Note: the PDK is modified. The flow below ran on ASAP7 with modified .lib files, in which the cells' delays, pin capacitances and power were randomly rescaled. The results are therefore not those of the original ASAP7. The other PDK files (.lef, .gds, wire RC) are unchanged.

$ cat config.mk
export PLATFORM = asap7
export DESIGN_NAME = cdb_arbiter
export DESIGN_NICKNAME = d
export VERILOG_FILES = /design/src/rtl/cdb_arbiter.sv
export SDC_FILE = /design/constraint.sdc
export NUM_CORES = 1
export LEC_CHECK = 0
export BUFFER_PORTS_ARGS = -buffer_cell BUFx2_ASAP7_75t_R
export CAP_MARGIN = 20
export CORE_MARGIN = 2
export CORE_UTILIZATION = 52
export CORNER = TC
export CTS_CLUSTER_SIZE = 30
export DETAILED_ROUTE_END_ITERATION = 6
export GPL_ROUTABILITY_DRIVEN = 0
export PLACE_DENSITY = 0.89
export SYNTH_ARGS = -nofsm -noshare
export SYNTH_HDL_FRONTEND = slang
export SYNTH_SLANG_ARGS = --single-unit
export TC_NLDM_LIB_FILES = /design/modified/asap7sc7p5t_AO_RVT_TT_nldm_211120.lib /design/modified/asap7sc7p5t_INVBUF_RVT_TT_nldm_220122.lib /design/modified/asap7sc7p5t_OA_RVT_TT_nldm_211120.lib /design/modified/asap7sc7p5t_SIMPLE_RVT_TT_nldm_211120.lib /design/modified/asap7sc7p5t_SEQ_RVT_TT_nldm_220123.lib
$ cat constraint.sdc
# times in ps, capacitances in fF
create_clock -name clk -period 470 [get_ports clk]
set_input_delay 47 -clock clk [delete_from_list [all_inputs] [get_ports clk]]
set_output_delay 47 -clock clk [all_outputs]
set_load 2 [all_outputs]
$ cat src/rtl/cdb_arbiter.sv
// cdb_arbiter
// Collects completed results from the four execution units (int, mul, div,
// ls) and publishes one tag/result per cycle on the Common Data Bus.
// Round-robin arbitration: the search starts at ptr_r, and after a transfer
// from unit k the next search starts at k+1. Grants are combinational. The
// CDB outputs are registered, so the winner of cycle N is on the bus in N+1.
//
// Ports:
//   clk                 rising-edge clock
//   reset               asynchronous reset, active low
//   <u>_valid           unit u has a completed result (u = int, mul, div, ls)
//   <u>_tag / _data     result tag and value; held stable until granted
//   <u>_rd_write        result writes a destination register
//   <u>_grant           result accepted this cycle
//   cdb_valid           bus carries a result this cycle
//   cdb_tag/data        published tag and result (held while cdb_valid=0)
//   cdb_rd_write        winner's rd_write
//   cdb_src             winner index: 0 int, 1 mul, 2 div, 3 ls

module cdb_arbiter #(
    parameter int W_DATA = 32,
    parameter int W_TAG  = 6
) (
    input  logic              clk,
    input  logic              reset,

    input  logic              int_valid,
    input  logic [W_TAG-1:0]  int_tag,
    input  logic [W_DATA-1:0] int_data,
    input  logic              int_rd_write,
    output logic              int_grant,

    input  logic              mul_valid,
    input  logic [W_TAG-1:0]  mul_tag,
    input  logic [W_DATA-1:0] mul_data,
    input  logic              mul_rd_write,
    output logic              mul_grant,

    input  logic              div_valid,
    input  logic [W_TAG-1:0]  div_tag,
    input  logic [W_DATA-1:0] div_data,
    input  logic              div_rd_write,
    output logic              div_grant,

    input  logic              ls_valid,
    input  logic [W_TAG-1:0]  ls_tag,
    input  logic [W_DATA-1:0] ls_data,
    input  logic              ls_rd_write,
    output logic              ls_grant,

    output logic              cdb_valid,
    output logic [W_TAG-1:0]  cdb_tag,
    output logic [W_DATA-1:0] cdb_data,
    output logic              cdb_rd_write,
    output logic [1:0]        cdb_src
);

    logic [1:0]        ptr_r;
    logic [3:0]        valid_vec;
    logic [3:0]        grant_vec;
    logic [1:0]        win_idx;
    logic [1:0]        idx;
    logic              found;
    logic              any_grant;
    logic [W_TAG-1:0]  win_tag;
    logic [W_DATA-1:0] win_data;
    logic              win_rd_write;

    assign valid_vec = {ls_valid, div_valid, mul_valid, int_valid};

    // First valid requester at or after ptr_r, wrapping modulo 4.
    always_comb begin
        found   = 1'b0;
        win_idx = 2'd0;
        idx     = 2'd0;
        for (int i = 0; i < 4; i++) begin
            idx = ptr_r + 2'(i);
            if (!found && valid_vec[idx]) begin
                found   = 1'b1;
                win_idx = idx;
            end
        end
    end

    // Reset gates the grants directly so nothing is accepted while the
    // registered side is being cleared.
    assign any_grant = found & reset;

    always_comb begin
        grant_vec = 4'b0000;
        if (any_grant) begin
            grant_vec[win_idx] = 1'b1;
        end
    end

    assign int_grant = grant_vec[0];
    assign mul_grant = grant_vec[1];
    assign div_grant = grant_vec[2];
    assign ls_grant  = grant_vec[3];

    always_comb begin
        win_tag      = int_tag;
        win_data     = int_data;
        win_rd_write = int_rd_write;
        case (win_idx)
            2'd1: begin
                win_tag      = mul_tag;
                win_data     = mul_data;
                win_rd_write = mul_rd_write;
            end
            2'd2: begin
                win_tag      = div_tag;
                win_data     = div_data;
                win_rd_write = div_rd_write;
            end
            2'd3: begin
                win_tag      = ls_tag;
                win_data     = ls_data;
                win_rd_write = ls_rd_write;
            end
            default: ;
        endcase
    end

    // Payload registers only load on a grant, so they hold their last value
    // while cdb_valid is low.
    always_ff @(posedge clk or negedge reset) begin
        if (!reset) begin
            ptr_r        <= 2'd0;
            cdb_valid    <= 1'b0;
            cdb_tag      <= '0;
            cdb_data     <= '0;
            cdb_rd_write <= 1'b0;
            cdb_src      <= 2'd0;
        end else if (any_grant) begin
            ptr_r        <= win_idx + 2'd1;
            cdb_valid    <= 1'b1;
            cdb_tag      <= win_tag;
            cdb_data     <= win_data;
            cdb_rd_write <= win_rd_write;
            cdb_src      <= win_idx;
        end else begin
            cdb_valid    <= 1'b0;
        end
    end

endmodule

$ cat asap7_excerpts/config.mk
# From asap7/config.mk (excerpt)
# The design's config.mk overrides what is set with ?=.
export DONT_USE_CELLS          = *x1p*_ASAP7* *xp*_ASAP7*
export DONT_USE_CELLS          += SDF* ICG*
export MIN_ROUTING_LAYER       ?= M2
export MIN_CLK_ROUTING_LAYER   ?= M4
export MAX_ROUTING_LAYER       ?= M7
$ cat asap7_excerpts/tech.lef
# From asap7/lef/asap7_tech_1x_201209.lef (excerpt)
LAYER M1
  TYPE ROUTING ;
  DIRECTION VERTICAL ;
  PITCH 0.036 ;
  WIDTH 0.018 ;
END M1
LAYER M2
  TYPE ROUTING ;
  DIRECTION HORIZONTAL ;
  WIDTH 0.018 ;
  PITCH 0.045 0.036 ;
END M2
LAYER M3
  TYPE ROUTING ;
  DIRECTION VERTICAL ;
  PITCH 0.036 ;
  WIDTH 0.018 ;
END M3
LAYER M4
  TYPE ROUTING ;
  DIRECTION HORIZONTAL ;
  PITCH 0.048 ;
  WIDTH 0.024 ;
END M4
LAYER M5
  TYPE ROUTING ;
  DIRECTION VERTICAL ;
  PITCH 0.048 ;
  WIDTH 0.024 ;
END M5
LAYER M6
  TYPE ROUTING ;
  DIRECTION HORIZONTAL ;
  PITCH 0.064 ;
  WIDTH 0.032 ;
END M6
LAYER M7
  TYPE ROUTING ;
  DIRECTION VERTICAL ;
  PITCH 0.064 ;
  WIDTH 0.032 ;
  TYPE ROUTING ;
  DIRECTION VERTICAL ;
END M7
# From asap7/lef/asap7sc7p5t_28_R_1x_220121a.lef (excerpt)
SITE asap7sc7p5t
  CLASS CORE ;
  SIZE 0.054 BY 0.270 ;
END asap7sc7p5t
$ cat asap7_excerpts/setRC.tcl
# From asap7/setRC.tcl (excerpt)
# kohm/um and fF/um, for estimates until the routed wires are extracted.
set_layer_rc -layer M2 -resistance 4.62311E-02 -capacitance 1.84542E-01
set_layer_rc -layer M3 -resistance 3.63251E-02 -capacitance 1.53955E-01
set_layer_rc -layer M4 -resistance 2.03083E-02 -capacitance 1.89434E-01
set_layer_rc -layer M5 -resistance 1.93005E-02 -capacitance 1.71593E-01
set_layer_rc -layer M6 -resistance 1.18619E-02 -capacitance 1.76146E-01
set_layer_rc -layer M7 -resistance 1.25311E-02 -capacitance 1.47030E-01
set_wire_rc -signal -resistance 3.23151E-02 -capacitance 1.73323E-01
set_wire_rc -clock -resistance 5.13971E-02 -capacitance 1.44549E-01
$ cat asap7_excerpts/modified/cells.lib
/* modified .lib: these are not the original PDK's values */
/* An excerpt, not the whole library; the values are the modified ones that the flow read. Cells:
   for some kinds of gate, the type with the most instances after synthesis of the first run. It
   also covers part of the worst setup path after synthesis of the first run. Delay tables are given
   for some arcs of that path, cut to the rows and columns near its slews and loads. Where several
   tables fit an arc's edges, the slowest sets its delay; tables that set no delay on this path are
   left out. The other tables are samples, cut to their first index points. All files have the units
   and conditions of the first. Other cells, attributes and tables are omitted. */
/* /design/modified/asap7sc7p5t_AO_RVT_TT_nldm_211120.lib (modified) */
library (asap7sc7p5t_AO_RVT_TT_nldm_211120) {
  delay_model : table_lookup;
  capacitive_load_unit (1,ff);
  leakage_power_unit : "1pW";
  time_unit : "1ps";
  voltage_unit : "1V";
  input_threshold_pct_fall : 50;
  input_threshold_pct_rise : 50;
  nom_voltage : 0.7;
  output_threshold_pct_fall : 50;
  output_threshold_pct_rise : 50;
  slew_lower_threshold_pct_fall : 10;
  slew_lower_threshold_pct_rise : 10;
  slew_upper_threshold_pct_fall : 90;
  slew_upper_threshold_pct_rise : 90;
  lu_table_template (delay_template_7x7_x1) {
    variable_1 : input_net_transition;
    variable_2 : total_output_net_capacitance;
  }
  power_lut_template (power_template_7x7_x1) {
    variable_1 : input_transition_time;
    variable_2 : total_output_net_capacitance;
  }
  cell (AO21x1_ASAP7_75t_R) {
    area : 0.08748;
    pin (Y) {
      direction : output;
      function : "(A1 * A2) + (B)";
      timing () {
        related_pin : "B";
        timing_sense : positive_unate;
        timing_type : combinational;
        when : "(!A1 * A2)";
        cell_fall (delay_template_7x7_x1) {
          index_1 ("5, 10");
          index_2 ("0.72, 1.44, 2.88");
          values ( \
            "12.9022, 14.7939, 18.0593", \
            "13.6762, 15.5681, 18.8315" \
          );
        }
      }
    }
    pin (A1) {
      direction : input;
      capacitance : 0.4337;
    }
    pin (A2) {
      direction : input;
      capacitance : 0.444616;
    }
    pin (B) {
      direction : input;
      capacitance : 0.445175;
    }
  }
  cell (AO221x1_ASAP7_75t_R) {
    area : 0.1458;
    leakage_power () {
      value : 126.516;
    }
    pin (Y) {
      direction : output;
      function : "(A1 * A2) + (B1 * B2) + (C)";
      internal_power () {
        related_pin : "C";
        when : "(!A1 * !A2 * !B1 * !B2)";
        rise_power (power_template_7x7_x1) {
          index_1 ("5, 10");
          index_2 ("0.72, 1.44, 2.88");
          values ( \
            "0.0940732, 0.0978557, 0.101407", \
            "0.0918129, 0.0954332, 0.0992341" \
          );
        }
      }
    }
    pin (A1) {
      direction : input;
      capacitance : 0.36809;
    }
    pin (A2) {
      direction : input;
      capacitance : 0.341333;
    }
    pin (B1) {
      direction : input;
      capacitance : 0.403912;
    }
    pin (B2) {
      direction : input;
      capacitance : 0.378264;
    }
    pin (C) {
      direction : input;
      capacitance : 0.375693;
    }
  }
}
/* /design/modified/asap7sc7p5t_INVBUF_RVT_TT_nldm_220122.lib (modified) */
library (asap7sc7p5t_INVBUF_RVT_TT_nldm_211120) {
  lu_table_template (delay_template_7x7_x1) {
    variable_1 : input_net_transition;
    variable_2 : total_output_net_capacitance;
  }
  cell (BUFx2_ASAP7_75t_R) {
    area : 0.0729;
    leakage_power () {
      value : 83.2199;
    }
    pin (Y) {
      direction : output;
      function : "A";
      timing () {
        related_pin : "A";
        timing_sense : positive_unate;
        timing_type : combinational;
        cell_fall (delay_template_7x7_x1) {
          index_1 ("5, 10");
          index_2 ("2.88, 5.76");
          values ( \
            "15.9231, 19.8176", \
            "17.1863, 21.0812" \
          );
        }
      }
    }
    pin (A) {
      direction : input;
      capacitance : 0.357967;
    }
  }
  cell (INVx1_ASAP7_75t_R) {
    area : 0.04374;
    leakage_power () {
      value : 27.1142;
    }
    pin (Y) {
      direction : output;
      function : "!A";
      timing () {
        related_pin : "A";
        timing_sense : negative_unate;
        timing_type : combinational;
        cell_rise (delay_template_7x7_x1) {
          index_1 ("5, 10, 20");
          index_2 ("0.72, 1.44");
          values ( \
            "5.87108, 8.36506", \
            "7.39446, 9.87351", \
            "9.85422, 12.9783" \
          );
        }
      }
    }
    pin (A) {
      direction : input;
      capacitance : 0.557935;
    }
  }
}
/* /design/modified/asap7sc7p5t_OA_RVT_TT_nldm_211120.lib (modified) */
library (asap7sc7p5t_OA_RVT_TT_nldm_211120) {
  lu_table_template (delay_template_7x7_x1) {
    variable_1 : input_net_transition;
    variable_2 : total_output_net_capacitance;
  }
  power_lut_template (power_template_7x7_x1) {
    variable_1 : input_transition_time;
    variable_2 : total_output_net_capacitance;
  }
  cell (OA211x2_ASAP7_75t_R) {
    area : 0.11664;
    leakage_power () {
      value : 139.432;
    }
    pin (Y) {
      direction : output;
      function : "(A1 * B * C) + (A2 * B * C)";
      internal_power () {
        related_pin : "C";
        when : "(!A1 * A2 * B)";
        rise_power (power_template_7x7_x1) {
          index_1 ("5, 10");
          index_2 ("1.44, 2.88, 5.76");
          values ( \
            "0.118593, 0.122489, 0.127466", \
            "0.117351, 0.121334, 0.126653" \
          );
        }
      }
    }
    pin (A1) {
      direction : input;
      capacitance : 0.42464;
    }
    pin (A2) {
      direction : input;
      capacitance : 0.44971;
    }
    pin (B) {
      direction : input;
      capacitance : 0.342616;
    }
    pin (C) {
      direction : input;
      capacitance : 0.351875;
    }
  }
  cell (OA21x2_ASAP7_75t_R) {
    area : 0.10206;
    pin (Y) {
      direction : output;
      function : "(A1 * B) + (A2 * B)";
      timing () {
        related_pin : "A1";
        timing_sense : positive_unate;
        timing_type : combinational;
        cell_fall (delay_template_7x7_x1) {
          index_1 ("5, 10, 20");
          index_2 ("1.44, 2.88, 5.76");
          values ( \
            "20.7574, 23.7907, 28.7809", \
            "21.8516, 24.8764, 29.8741", \
            "24.0471, 27.0684, 32.0692" \
          );
        }
      }
    }
    pin (A1) {
      direction : input;
      capacitance : 0.482575;
    }
    pin (A2) {
      direction : input;
      capacitance : 0.508855;
    }
    pin (B) {
      direction : input;
      capacitance : 0.498209;
    }
  }
}
/* /design/modified/asap7sc7p5t_SIMPLE_RVT_TT_nldm_211120.lib (modified) */
library (asap7sc7p5t_SIMPLE_RVT_TT_nldm_211120) {
  lu_table_template (delay_template_7x7_x1) {
    variable_1 : input_net_transition;
    variable_2 : total_output_net_capacitance;
  }
  cell (AND2x2_ASAP7_75t_R) {
    area : 0.08748;
    leakage_power () {
      value : 95.863;
    }
    pin (Y) {
      direction : output;
      function : "(A * B)";
      timing () {
        related_pin : "A";
        timing_sense : positive_unate;
        timing_type : combinational;
        cell_fall (delay_template_7x7_x1) {
          index_1 ("5, 10");
          index_2 ("1.44, 2.88");
          values ( \
            "15.9935, 18.4991", \
            "17.38, 19.963" \
          );
        }
      }
    }
    pin (A) {
      direction : input;
      capacitance : 0.405994;
    }
    pin (B) {
      direction : input;
      capacitance : 0.44211;
    }
  }
  cell (NAND2x1_ASAP7_75t_R) {
    area : 0.08748;
    leakage_power () {
      value : 53.8289;
    }
    pin (Y) {
      direction : output;
      function : "(!A) + (!B)";
      timing () {
        related_pin : "A";
        timing_sense : negative_unate;
        timing_type : combinational;
        cell_rise (delay_template_7x7_x1) {
          index_1 ("5, 10, 20");
          index_2 ("0.72, 1.44");
          values ( \
            "6.12249, 7.87137", \
            "7.13457, 8.94086", \
            "9.29291, 11.0652" \
          );
        }
      }
    }
    pin (A) {
      direction : input;
      capacitance : 0.693128;
    }
    pin (B) {
      direction : input;
      capacitance : 0.693232;
    }
  }
  cell (NOR2x1_ASAP7_75t_R) {
    area : 0.08748;
    leakage_power () {
      value : 63.1884;
    }
    pin (Y) {
      direction : output;
      function : "(!A * !B)";
      timing () {
        related_pin : "B";
        timing_sense : negative_unate;
        timing_type : combinational;
        cell_rise (delay_template_7x7_x1) {
          index_1 ("10, 20, 40");
          index_2 ("1.44, 2.88");
          values ( \
            "11.8383, 17.0863", \
            "14.7174, 20.1094", \
            "18.9849, 25.9104" \
          );
        }
      }
    }
    pin (A) {
      direction : input;
      capacitance : 0.961306;
    }
    pin (B) {
      direction : input;
      capacitance : 0.976493;
    }
  }
  cell (OR2x2_ASAP7_75t_R) {
    area : 0.08748;
    leakage_power () {
      value : 75.093;
    }
    pin (Y) {
      direction : output;
      function : "(A) + (B)";
      timing () {
        related_pin : "A";
        timing_sense : positive_unate;
        timing_type : combinational;
        cell_rise (delay_template_7x7_x1) {
          index_1 ("5, 10, 20");
          index_2 ("1.44, 2.88, 5.76");
          values ( \
            "15.5128, 18.3414, 23.4015", \
            "16.9919, 19.8339, 24.8963", \
            "19.8153, 22.6206, 27.6809" \
          );
        }
      }
    }
    pin (A) {
      direction : input;
      capacitance : 0.486448;
    }
    pin (B) {
      direction : input;
      capacitance : 0.499933;
    }
  }
  cell (TIEHIx1_ASAP7_75t_R) {
    area : 0.04374;
    leakage_power () {
      value : 0.780381;
    }
    pin (H) {
      direction : output;
      function : "1";
    }
  }
}
/* /design/modified/asap7sc7p5t_SEQ_RVT_TT_nldm_220123.lib (modified) */
library (asap7sc7p5t_SEQ_RVT_TT_nldm_220123) {
  lu_table_template (delay_template_7x7) {
    variable_1 : input_net_transition;
    variable_2 : total_output_net_capacitance;
  }
  power_lut_template (passive_power_template_7x1) {
    variable_1 : input_transition_time;
  }
  cell (DFFASRHQNx1_ASAP7_75t_R) {
    area : 0.37908;
    leakage_power () {
      value : 219.302;
    }
    pin (QN) {
      direction : output;
      function : "IQN";
      timing () {
        related_pin : "CLK";
        timing_sense : non_unate;
        timing_type : rising_edge;
        cell_fall (delay_template_7x7) {
          index_1 ("5, 10, 20");
          index_2 ("0.72, 1.44, 2.88");
          values ( \
            "54.9321, 61.0397, 70.5769", \
            "56.7292, 62.8508, 72.3927", \
            "60.2545, 66.3777, 75.9215" \
          );
        }
      }
    }
    pin (CLK) {
      direction : input;
      capacitance : 0.347174;
      internal_power () {
        when : "(!D * !RESETN * !SETN * !QN)";
        rise_power (passive_power_template_7x1) {
          index_1 ("5, 10, 20");
          values ( \
            "0.232302, 0.229774, 0.225528" \
          );
        }
      }
    }
    pin (D) {
      direction : input;
      capacitance : 0.421259;
    }
    pin (RESETN) {
      direction : input;
      capacitance : 0.554842;
    }
    pin (SETN) {
      direction : input;
      capacitance : 0.809588;
    }
    ff (IQN,IQNN) {
      clear : "!SETN";
      clocked_on : "CLK";
      next_state : "!D";
      preset : "!RESETN";
    }
  }
}
Results with the modified .lib:
=== The excerpt's cells in the synthesized netlist of the first run ===
{| class="wikitable"
|+ Instances and area
! cell type !! count !! area (um^2)
|-
| OA211x2 || 81 || 9.448
|-
| INVx1 || 47 || 2.056
|-
| DFFASRHQNx1 || 44 || 16.680
|-
| OA21x2 || 42 || 4.287
|-
| AO221x1 || 40 || 5.832
|-
| BUFx2 || 39 || 2.843
|-
| AO21x1 || 8 || 0.700
|-
| AND2x2 || 5 || 0.437
|-
| OR2x2 || 4 || 0.350
|-
| NAND2x1 || 3 || 0.262
|-
| NOR2x1 || 1 || 0.087
|-
| TIEHIx1 || 1 || 0.044
|-
| other types (14) || 61 || 8.486
|-
| total || 376 || 51.511
|}

=== Cell delays on the worst setup path before layout of the first run ===
Ideal clock, no wire load.

* Path kind: reg-to-output
* Launch clock arrival: 0.0 ps

{| class="wikitable"
|+ Arc by arc
! cell type !! arc !! edge in and out !! input slew (ps) !! fanout !! load capacitance (fF) !! arc delay (ps) !! output arrival (ps)
|-
| DFFASRHQNx1 || CLK->QN || rise->fall || 0.0 || 1 || 0.81 || 53.9 || 53.9
|-
| BUFx6f || A->Y || fall->fall || 23.1 || 9 || 5.43 || 17.9 || 71.7
|-
| AND2x2 || A->Y || fall->fall || 8.3 || 3 || 1.68 || 17.3 || 89.1
|-
| AO21x1 || B->Y || fall->fall || 8.6 || 4 || 1.43 || 15.3 || 104.4
|-
| BUFx2 || A->Y || fall->fall || 9.0 || 10 || 4.30 || 18.9 || 123.3
|-
| OA21x2 || A1->Y || fall->fall || 14.0 || 3 || 1.88 || 23.7 || 146.9
|-
| NOR2x1 || B->Y || fall->rise || 11.2 || 3 || 1.77 || 13.4 || 160.3
|-
| AND2x2 || B->Y || rise->rise || 18.9 || 1 || 2.00 || 20.1 || 180.4
|}

* Arrival time: 180.4 ps
* Data required time: 423.0 ps
* Setup slack: 242.6 ps

Results with the modified .lib:
==> results of run 1 <==
[area by class of cell]
class	instances	area, um2	area share
Sequential cell	44	16.7	0.246
Clock buffer	6	0.481	0.00709
Multi-Input combinational cell	236	28.8	0.424
Tie cell	44	1.92	0.0283
Inverter	48	2.11	0.0311
Timing Repair Buffer	211	15.7	0.231
Clock inverter	2	0.117	0.00172
Tap cell	72	2.10	0.0309
[power groups by stage]
stage,clock network (W),logic (W),registers (W)
2_1_floorplan,0,0.000160,0.000124
3_3_place_gp,0,0.000216,0.000127
3_5_place_dp,0,0.000219,0.000127
4_1_cts,0.0000504,0.000219,0.000125
5_1_grt,0.0000527,0.000230,0.000125
6_report,0.0000494,0.000219,0.000125
[sequential cells by signal, indices dropped and copies added (netlist names)]
register and cells:
cdb_data 32, cdb_tag 6, cdb_src 2, ptr_r 2, cdb_rd_write 1, cdb_valid 1
[per-stage QoR]
step	setup slack (ps)	hold slack, ps	area (um2)	util
final	107	18.3	67.9	0.707
after global routing	93.3	19.9	67.9	0.707
after CTS	107	20.2	67.9	0.707
after detailed placement	156	60.3	67.3	0.701
after global placement	161	60.7	67.3	0.701
after floorplan	243	24.8	53.4	-
[worst max-delay path, cell delays in order, from the launching register on]
cell and delay, ps:
DFFASRHQNx1 94, AND2x2 27, AO21x1 61, OA21x2 43, NOR2x1 15, AND2x2 20
BUFx2 15
[cells by family (layout without fill, tap and decap cells)]
family	Yosys count	after routing	synth area share
DFF	44	44	0.324
other	1	44	0.000849
AOI/OAI and AO/OA	218	218	0.527
and+or+nand+nor	18	18	0.0320
buffers and inverters	95	267	0.116
[cells in the final DEF, fill, tap and decap left out, types with 2 or more instances in the layout]
master       netlist  layout
BUFx2             39     212
OA211x2           81      81
INVx1             47      47
DFFASRHQNx1       44      44
TIEHIx1            1      44
OA21x2            42      42
AO221x1           40      40
OA22x2            40      40
AO21x1             8       8
AND2x2             5       5
OR2x2              4       4
BUFx6f             5       4
NAND2x1            3       3
INVx2              1       3
OAI21x1            2       2
AND3x1             2       2
AOI221x1           2       2
[final timing paths]
kind | cells after the start | to | slack [ps] | start
max | 6 | ls_grant | 107 | ptr_r[0]
min in group clk | 3 | cdb_tag[4] | 34 | div_tag[4]
max reg2reg | 5 | cdb_tag[2] | 184 | ptr_r[0]
min reg2reg | 2 | cdb_src[1] | 59 | cdb_src[1]
min | 1 | cdb_tag[3] | 18 | reset
max in group asynchronous | 1 | cdb_data[12] | 419 | reset
[routing by layer]
layer  global-route usage  vias up  share of wire
M1                      -     1845              -
M2                  0.196     2664           0.30
M3                  0.183      527           0.42
M4                 0.0477      145           0.15
M5                 0.0728        0           0.13
M6                      0        0              0
M7                      0        -              0
==> key figures, run 1 <==
Layout
  • Non-filler cells, final: 663
  • N_diodes: 0
  • Layout cell share with drive strength beyond 1: 0.665
  • Synth-to-layout area growth: 31.8%
  • Layout fillers: 515
  • Final nets: 752

Die
  • Die H: 14.0 um
  • # IOs: 208
  • Die Wd: 14.0 um
  • Site Rows: 36
  • Core Area: 96.1 um2
  • Initial Util: 0.536
  • Die area: 195 um2

Setup path
  • Max FO, Critical Path: 40
  • CP endpoint kind: output port
  • CP startpoint kind: register
  • Crit path DAT: 316 ps
  • Critical Path RT: 423 ps
  • WS Path Type: register to output port

Logic synthesis
  • Syn. warnings: 1
  • Leading area contributor after synthesis: DFFASRHQNx1
  • Synth area leaders: DFFASRHQNx1 (32%), OA211x2 (18%), AO221x1 (11%), OA22x2 (11%), OA21x2 (8.3%)
  • Cells after Synth: 376
  • Cell area after synthesis: 51.5 um2
  • Area share of the largest cell type after synthesis: 0.324
  • Synth unique cells: 26
  • Flops & latches, synth: 44
  • Most numerous cell in the Yosys netlist: OA211x2
  • Synthesized area per cell: 0.137 um2
  • Top FF cell, synth: DFFASRHQNx1
  • Synth async-reset ratio: 1.00
  • Sequential area share after synthesis: 0.324
  • Top cells by count, synth: OA211x2 (81), INVx1 (47), DFFASRHQNx1 (44)

Clock network
  • Setup Buffers After CTS: 0
  • Clock latency on the worst-skew pair: 37 ps
  • Max Root-Sink Buffers: 2
  • Root buffer cell: BUFx2
  • TritonCTS clock tree: built
  • H-Tree Depth: 2
  • Cts repair resizes: 0
  • Clk sinks: 44
  • CTS Buf Count: 5
  • Worst-path clk slew: 27 ps
  • Cts hold-fix bufs: 0

Pwr
  • VDD IR max: 2040 uV
  • Clock group share of total power: 0.126
  • Net Sw Power: 0.000147 W
  • Total design power: 0.000393 W
  • Sw Share: 0.375
  • Internal power: 0.000245 W
  • Register share of total power: 0.317
  • Pleak: 36.1 nW
  • Combinational Power Share: 0.557
  • Pwr per Cell Area: 5780 mW/mm2

Outcome
  • Status: finished clean

Routing
  • Final WL: 1.74 mm
  • M2 wire length: 523 um
  • TritonRoute pass-1 iters: 4
  • Vias after detailed routing: 5181
  • Routed Antenna Nets: 0
  • M3 WL: 728 um
  • Residual DRC: 0
  • M4 routed WL: 268 um
  • DR vias/cell: 7.81
  • WL/cell: 2.62 um
  • Initial drt markers: 182

Timing
  • Fin. max-slew vios: 0
  • Worst slew pin tran: 154 ps
  • Sum of negative setup slack: 0 ps
  • Tcrit/Tclk final: 0.773
  • Setup Skew: 3.52 ps
  • Fmax: 2750 MHz
  • Final setup violation count: 0
  • Slew headroom: 0.517
  • Unrepaired setup endpoints after global routing: false
  • Tmin final: 363 ps
  • Final hold vios: 0

Global routing
  • Tot GR Track Use: 0.101
  • Vias in the first global route: 4630
  • First-pass GRT wire length: 2.51 mm
  • Largest net degree at the start of global routing: 46
  • GRT Residual Overflow: 0

Placement
  • Hpwl dp: 1.35 mm
  • Port-buffer cells: 207
  • Inst Count DP: 655

Job
  • Max_cap viols: 0

Hold path
  • Hold Crit Class: input pin to asynchronous set/reset pin
No activity file was read; power rests on OpenSTA's default activity.
==> run 2, diff against run 1 <==
- ABC_AREA: default -> 1
- PLACE_DENSITY: 0.89 -> 0.83
- clock period: 470 -> 360 ps (I/O delays scaled with it)
Results with the modified .lib:
==> key figures, run 2 <==
Setup path
  • WS Path Type: register to output port
  • Critical path's most frequent cell: NAND2x1
  • Max FO, Critical Path: 36 (-10%)
  • Crit-path slowest cell: DFFASRHQNx1
  • Critical Path RT: 324 ps (-99 ps)
  • CP startpoint kind: register
  • Buf/Inv on CP: 4 (+3)
  • CP endpoint kind: output port
  • CP peak stage delay: 89 ps (-5 ps)
  • Crit-path cells: INVx3 -> NAND2x1 -> NAND2x1 -> NAND2x1 -> NAND3x1 -> NAND2x1 -> NAND2x1 -> NAND2x1 -> BUFx6f -> AND2x4 -> NAND2x1 -> INVx1 -> BUFx2
  • Crit path DAT: 288 ps (-28 ps)
  • Family with the most delay on the worst path: simple AND/OR/NAND/NOR gates

Logic synthesis
  • Top cells by count, synth: NAND3x1 (162), INVx1 (89), AOI21x1 (87)
  • Synth async-reset ratio: 1.00 (unchanged)
  • Syn. warnings: 1 (unchanged)
  • Leading area contributor after synthesis: NAND3x1
  • Synthesized area per cell: 0.138 um2 (+0.91%)
  • Post-synthesis adder-cell area fraction: 0 (unchanged)
  • Sequential area share after synthesis: 0.232 (-0.0922)
  • Area share of the largest cell type after synthesis: 0.361 (+0.0369)
  • Post-synthesis xor/xnor area fraction: 0 (unchanged)
  • Flops & latches, synth: 44 (unchanged)
  • Top FF cell, synth: DFFASRHQNx1
  • Largest family of logic cells by synthesized area: simple AND/OR/NAND/NOR gates
  • Synth area leaders: NAND3x1 (36%), DFFASRHQNx1 (23%), AOI21x1 (14%), NOR2x1 (5.7%), INVx1 (5.4%)
  • Most numerous cell in the Yosys netlist: NAND3x1
  • Simple-gate area share of the yosys netlist: 0.475 (+0.443)
  • Synth unique cells: 22 (-15%)
  • Cell area after synthesis: 72.0 um2 (+40%)
  • Cells after Synth: 521 (+39%)
  • Compound-Gate Fraction of Synth Area: 0.150 (-0.377)

Clock network
  • Worst-path clk slew: 18 ps (-9 ps)
  • Clock latency on the worst-skew pair: 40 ps (+3 ps)
  • Cts hold-fix bufs: 1 (+1)
  • Setup Buffers After CTS: 0 (unchanged)
  • Max Root-Sink Buffers: 2 (unchanged)
  • CTS Buf Count: 5 (unchanged)
  • Clk sinks: 44 (unchanged)
  • Root buffer cell: BUFx4
  • Cts repair resizes: 0 (unchanged)
  • H-Tree Depth: 2 (unchanged)
  • TritonCTS clock tree: built

Die
  • Initial Util: 0.545 (+0.00825)
  • Die area: 249 um2 (+28%)
  • Die H: 15.8 um (+13%)
  • Core Area: 132 um2 (+38%)
  • # IOs: 208 (unchanged)
  • Die Wd: 15.8 um (+13%)
  • Site Rows: 42 (+17%)

Routing
  • Initial drt markers: 123 (-32%)
  • TritonRoute pass-1 iters: 6 (+2)
  • Final WL: 1.91 mm (+9.7%)
  • Routed Antenna Nets: 0 (unchanged)
  • Residual DRC: 0 (unchanged)
  • WL/cell: 2.26 um (-14%)
  • DR vias/cell: 6.64 (-15%)
  • Vias after detailed routing: 5602 (+8.1%)

Timing
  • Sum of negative setup slack: 0 ps (unchanged)
  • Slew headroom: 0.652 (+0.135)
  • Fmax: 3080 MHz
  • Final hold vios: 0 (unchanged)
  • Unrepaired setup endpoints after global routing: false
  • Setup Skew: 1.88 ps (-1.64 ps)
  • Worst slew pin tran: 111 ps (-43.1 ps)
  • Final setup violation count: 0 (unchanged)
  • Fin. max-slew vios: 0 (unchanged)
  • Tcrit/Tclk final: 0.901
  • Setup ws final: 35.8 ps (-71.1 ps)
  • Tmin final: 324 ps

Layout
  • Synth-to-layout area growth: 23.6%
  • Top reg by flops: cdb_data
  • Commonest non-fill, non-tap cell in the layout: BUFx2
  • Most frequent cells in the layout: BUFx2 (212), NAND3x1 (162), INVx1 (89)
  • Layout cell share with drive strength beyond 1: 0.329 (-0.336)
  • Final nets: 921 (+22%)
  • N_diodes: 0 (unchanged)
  • Largest registers: cdb_data: 32 flops, cdb_tag: 6 flops
  • Max FFs per register: 32 (unchanged)

Hold path
  • Hold Crit Class: input pin to register

Outcome
  • Status: finished clean

Global routing
  • First-pass GRT wire length: 2.92 mm (+16%)
  • Vias in the first global route: 5444 (+18%)
  • Largest net degree at the start of global routing: 46 (unchanged)
  • Tot GR Track Use: 0.0925 (-0.00818)
  • GRT Residual Overflow: 0 (unchanged)

Job
  • Max_cap viols: 0 (unchanged)

Placement
  • Pre-CTS WS: 80.4 ps (-75.3 ps)
  • Hpwl dp: 1.58 mm (+18%)
  • Port-buffer cells: 207 (unchanged)
-- run 2: path summary, 6_finish.rpt --
kind,endpoint,start,cells after the start,slack (ps)
max,ls_grant,ptr_r[1],13,36
min,cdb_data[24],mul_data[24],3,2
max reg2reg,cdb_data[14],ptr_r[1],13,79
min reg2reg,cdb_data[14],cdb_data[14],3,63
max in group asynchronous,cdb_data[23],reset,3,332
min in group asynchronous,cdb_valid,reset,3,3
-- run 2: cell families after synthesis --
group,Yosys count
AOI/OAI and AO/OA,92
buffers and inverters,133
DFF,44
other,1
and+or+nand+nor,251
-- run 2: metal layers --
| layer | wire [um] | up-vias | track usage |
|---|---|---|---|
| M4 | 244 | 144 | 0.0381 |
| M2 | 608 | 2904 | 0.189 |
| M1 | - | 2117 | - |
| M7 | 0 | - | 0 |
| M5 | 208 | 0 | 0.0535 |
| M6 | 0 | 0 | 0 |
| M3 | 846 | 437 | 0.175 |
-- run 2: area by class of cell --
type / count / area, um2
clock buffers: 6 / 0.831
well taps: 84 / 2.45
tie cells: 44 / 1.92
clock inverters: 2 / 0.131
multi-input cells: 343 / 45.0
repair buffers: 228 / 17.8
inverters: 93 / 4.16
flip-flops and latches: 44 / 16.7
fillers: 653 / 43.3
-- run 2: through the flow --
stage          hold WS, ps  cells  instance area, um2  utilization
2_1_floorplan         13.8    564                73.9            -
3_3_place_gp          43.1    831                87.7        0.663
3_5_place_dp          41.9    831                87.7        0.663
4_1_cts               1.88    840                88.7        0.671
5_1_grt              0.388    844                89.0        0.673
6_report              1.94    844                89.0        0.673
-- run 2: worst register-to-register path: stages, from the launching register on --
cell and delay [ps]:
DFFASRHQNx1 87, INVx3 17, NAND2x1 11, NAND2x2 7, NAND2x1 7, NAND2x1 9, AOI21x1 10, INVx1 9
NAND2x2 26, BUFx6f 35, NAND3x1 20, NAND3x1 9, INVx1 8, AOI21x1 7
Power of run 2 is left out: the tool's default activity adds up to more than one toggle a clock period on the data nets, which glitch-free logic cannot reach.
==> run 3, diff against run 2 <==
- CORE_ASPECT_RATIO: default -> 0.6
- CORE_MARGIN: 2 -> default
- CTS_CLUSTER_DIAMETER: default -> 40
Results with the modified .lib:
==> key figures, run 3 (same netlist as run 2, synthesis figures left out) <==
Setup path
  • Critical path's most frequent cell: NAND2x1
  • Crit path DAT: 300 ps (+12 ps)
  • Worst R2R Setup Slack: 66 ps (-13 ps)
  • WS Path Type: register to output port
  • Max FO, Critical Path: 26 (-28%)
  • Critical Path RT: 324 ps (about the same)
  • CP endpoint kind: output port
  • Worst r2r src: ptr_r[1]
  • R2R Path End: cdb_data[10]
  • CP startpoint kind: register
  • R2r worst-path depth: 13 (unchanged)
  • Crit-path slowest cell: DFFASRHQNx1
  • Crit-path cells: INVx3 -> NAND2x1 -> NAND2x2 -> NAND2x1 -> NAND2x1 -> AOI21x1 -> INVx1 -> NAND2x2 -> NOR2x1 -> AND2x2 -> BUFx2
  • CP peak stage delay: 88 ps (about the same)

Clock network
  • Root buffer cell: BUFx4
  • Max Root-Sink Buffers: 2 (unchanged)
  • Clk sinks: 44 (unchanged)
  • Worst-path clk slew: 18 ps (about the same)
  • CTS Buf Count: 5 (unchanged)
  • TritonCTS clock tree: built
  • Clock latency on the worst-skew pair: 39 ps (about the same)
  • H-Tree Depth: 2 (unchanged)

Die
  • Die H: 11.1 um (-30%)
  • Initial Util: 0.535 (-0.00990)
  • # IOs: 208 (unchanged)
  • Core Area: 135 um2 (+1.9%)
  • Die area: 191 um2 (-23%)
  • Die Wd: 17.2 um (+9.0%)
  • Site Rows: 33 (-21%)

Timing
  • Tcrit/Tclk final: 0.935 (+0.0341)
  • Sum of negative setup slack: 0 ps (unchanged)
  • Final hold vios: 0 (unchanged)
  • Fin. max-slew vios: 0 (unchanged)
  • Fmax: 2970 MHz (-3.6%)
  • Unrepaired setup endpoints after global routing: false
  • Setup Skew: 2.13 ps (+0.246 ps)
  • Final setup violation count: 0 (unchanged)
  • Slew headroom: 0.644 (-0.00789)
  • Worst slew pin tran: 114 ps (+2.52 ps)
  • Tmin final: 336 ps (+12.3 ps)

Job
  • Max_cap viols: 0 (unchanged)

Hold path
  • Hold_sp: mul_tag[3]
  • Hold Crit Endpoint: cdb_tag[3]
  • WHS Path Cells: 3 (unchanged)
  • Hold Crit Class: input pin to register

Global routing
  • Tot GR Track Use: 0.114 (+0.0212)
  • First-pass GRT wire length: 2.77 mm (-5.2%)
  • GRT Residual Overflow: 0 (unchanged)
  • Vias in the first global route: 5440 (-0.073%)
  • Largest net degree at the start of global routing: 46 (unchanged)

Routing
  • DR vias/cell: 6.89 (+3.8%)
  • Vias after detailed routing: 5685 (+1.5%)
  • M3 WL: 743 um (-12%)
  • Residual DRC: 0 (unchanged)
  • M2 wire length: 686 um (+13%)
  • Final WL: 1.78 mm (-6.4%)
  • TritonRoute pass-1 iters: 3 (-3)
  • Initial drt markers: 99 (-20%)
  • WL/cell: 2.16 um (-4.3%)
  • Routed Antenna Nets: 0 (unchanged)
  • M4 routed WL: 264 um (+8.2%)

Layout
  • Max FFs per register: 32 (unchanged)
  • Most frequent cells in the layout: BUFx2 (208), NAND3x1 (162), INVx1 (89)
  • N_diodes: 0 (unchanged)
  • Synth-to-layout area growth: 23.2%
  • Final nets: 920 (-0.11%)
  • Top reg by flops: cdb_data
  • Commonest non-fill, non-tap cell in the layout: BUFx2
  • Layout cell share with drive strength beyond 1: 0.328 (-0.000884)
  • Largest registers: cdb_data: 32 flops, cdb_tag: 6 flops

Placement
  • Hpwl dp: 1.46 mm (-7.8%)
  • Port-buffer cells: 207 (unchanged)

Outcome
  • Status: finished clean
run 3: cell count changes in the layout (fill, tap and decap cells not counted):
cell    previous run  this run
BUFx2            212       208
BUFx4f             0         2
BUFx6f            16        19
INVx2              3         2
INVx3              3         2
run 3: metal layers:
metal  track usage  up-vias
M3           0.201      468
M1               -     2115
M2           0.272     2998
M4          0.0538      102
M5          0.0324        2
M7               0        -
M6               0        0
run 3: critical path, delay by kind of cell, from the launching register on:
family / cells / cell delay [ps]
DFF: 1 / 88
and+or+nand+nor: 7 / 117
buffers and inverters: 3 / 42
AOI/OAI and AO/OA: 1 / 10
run 3: repair_timing:
action                                 4_1_cts  5_1_grt
setup buffers                                0        0
endpoints found under the hold margin       21        0
hold buffers                                 1        0
resized for setup                            0        0
setup endpoints to repair                    0        0
run 3: worst max path at each step:
stage,startpoint,cells past startpoint,slack (ps),end
2_1_floorplan,ptr_r[0],12,121,mul_grant
3_3_place_gp,ptr_r[0],13,72,mul_grant
3_5_place_dp,ptr_r[1],11,69,mul_grant
4_1_cts,ptr_r[1],11,23,mul_grant
5_1_grt,ptr_r[1],11,10,mul_grant
6_report,ptr_r[1],11,24,mul_grant
run 3: through the flow:
step,std cells,hold WS [ps],utilization,instance area (um2),worst slack [ps]
5_1_grt,825,0.499,0.659,88.7,10.2
6_report,825,2.23,0.659,88.7,23.5
3_5_place_dp,816,43.7,0.650,87.6,69.0
2_1_floorplan,564,13.8,-,73.9,121
3_3_place_gp,816,43.1,0.650,87.6,72.3
4_1_cts,825,1.90,0.659,88.7,23.0
run 3: layout make-up:
class	count	area (um2)
Clock buffer	8	1.06
Inverter	93	4.16
Fill cell	665	46.0
Tap cell	66	1.92
Sequential cell	44	16.7
Timing Repair Buffer	227	17.9
Multi-Input combinational cell	343	45.0
Tie cell	44	1.92
Power of run 3 is left out for the same reason.
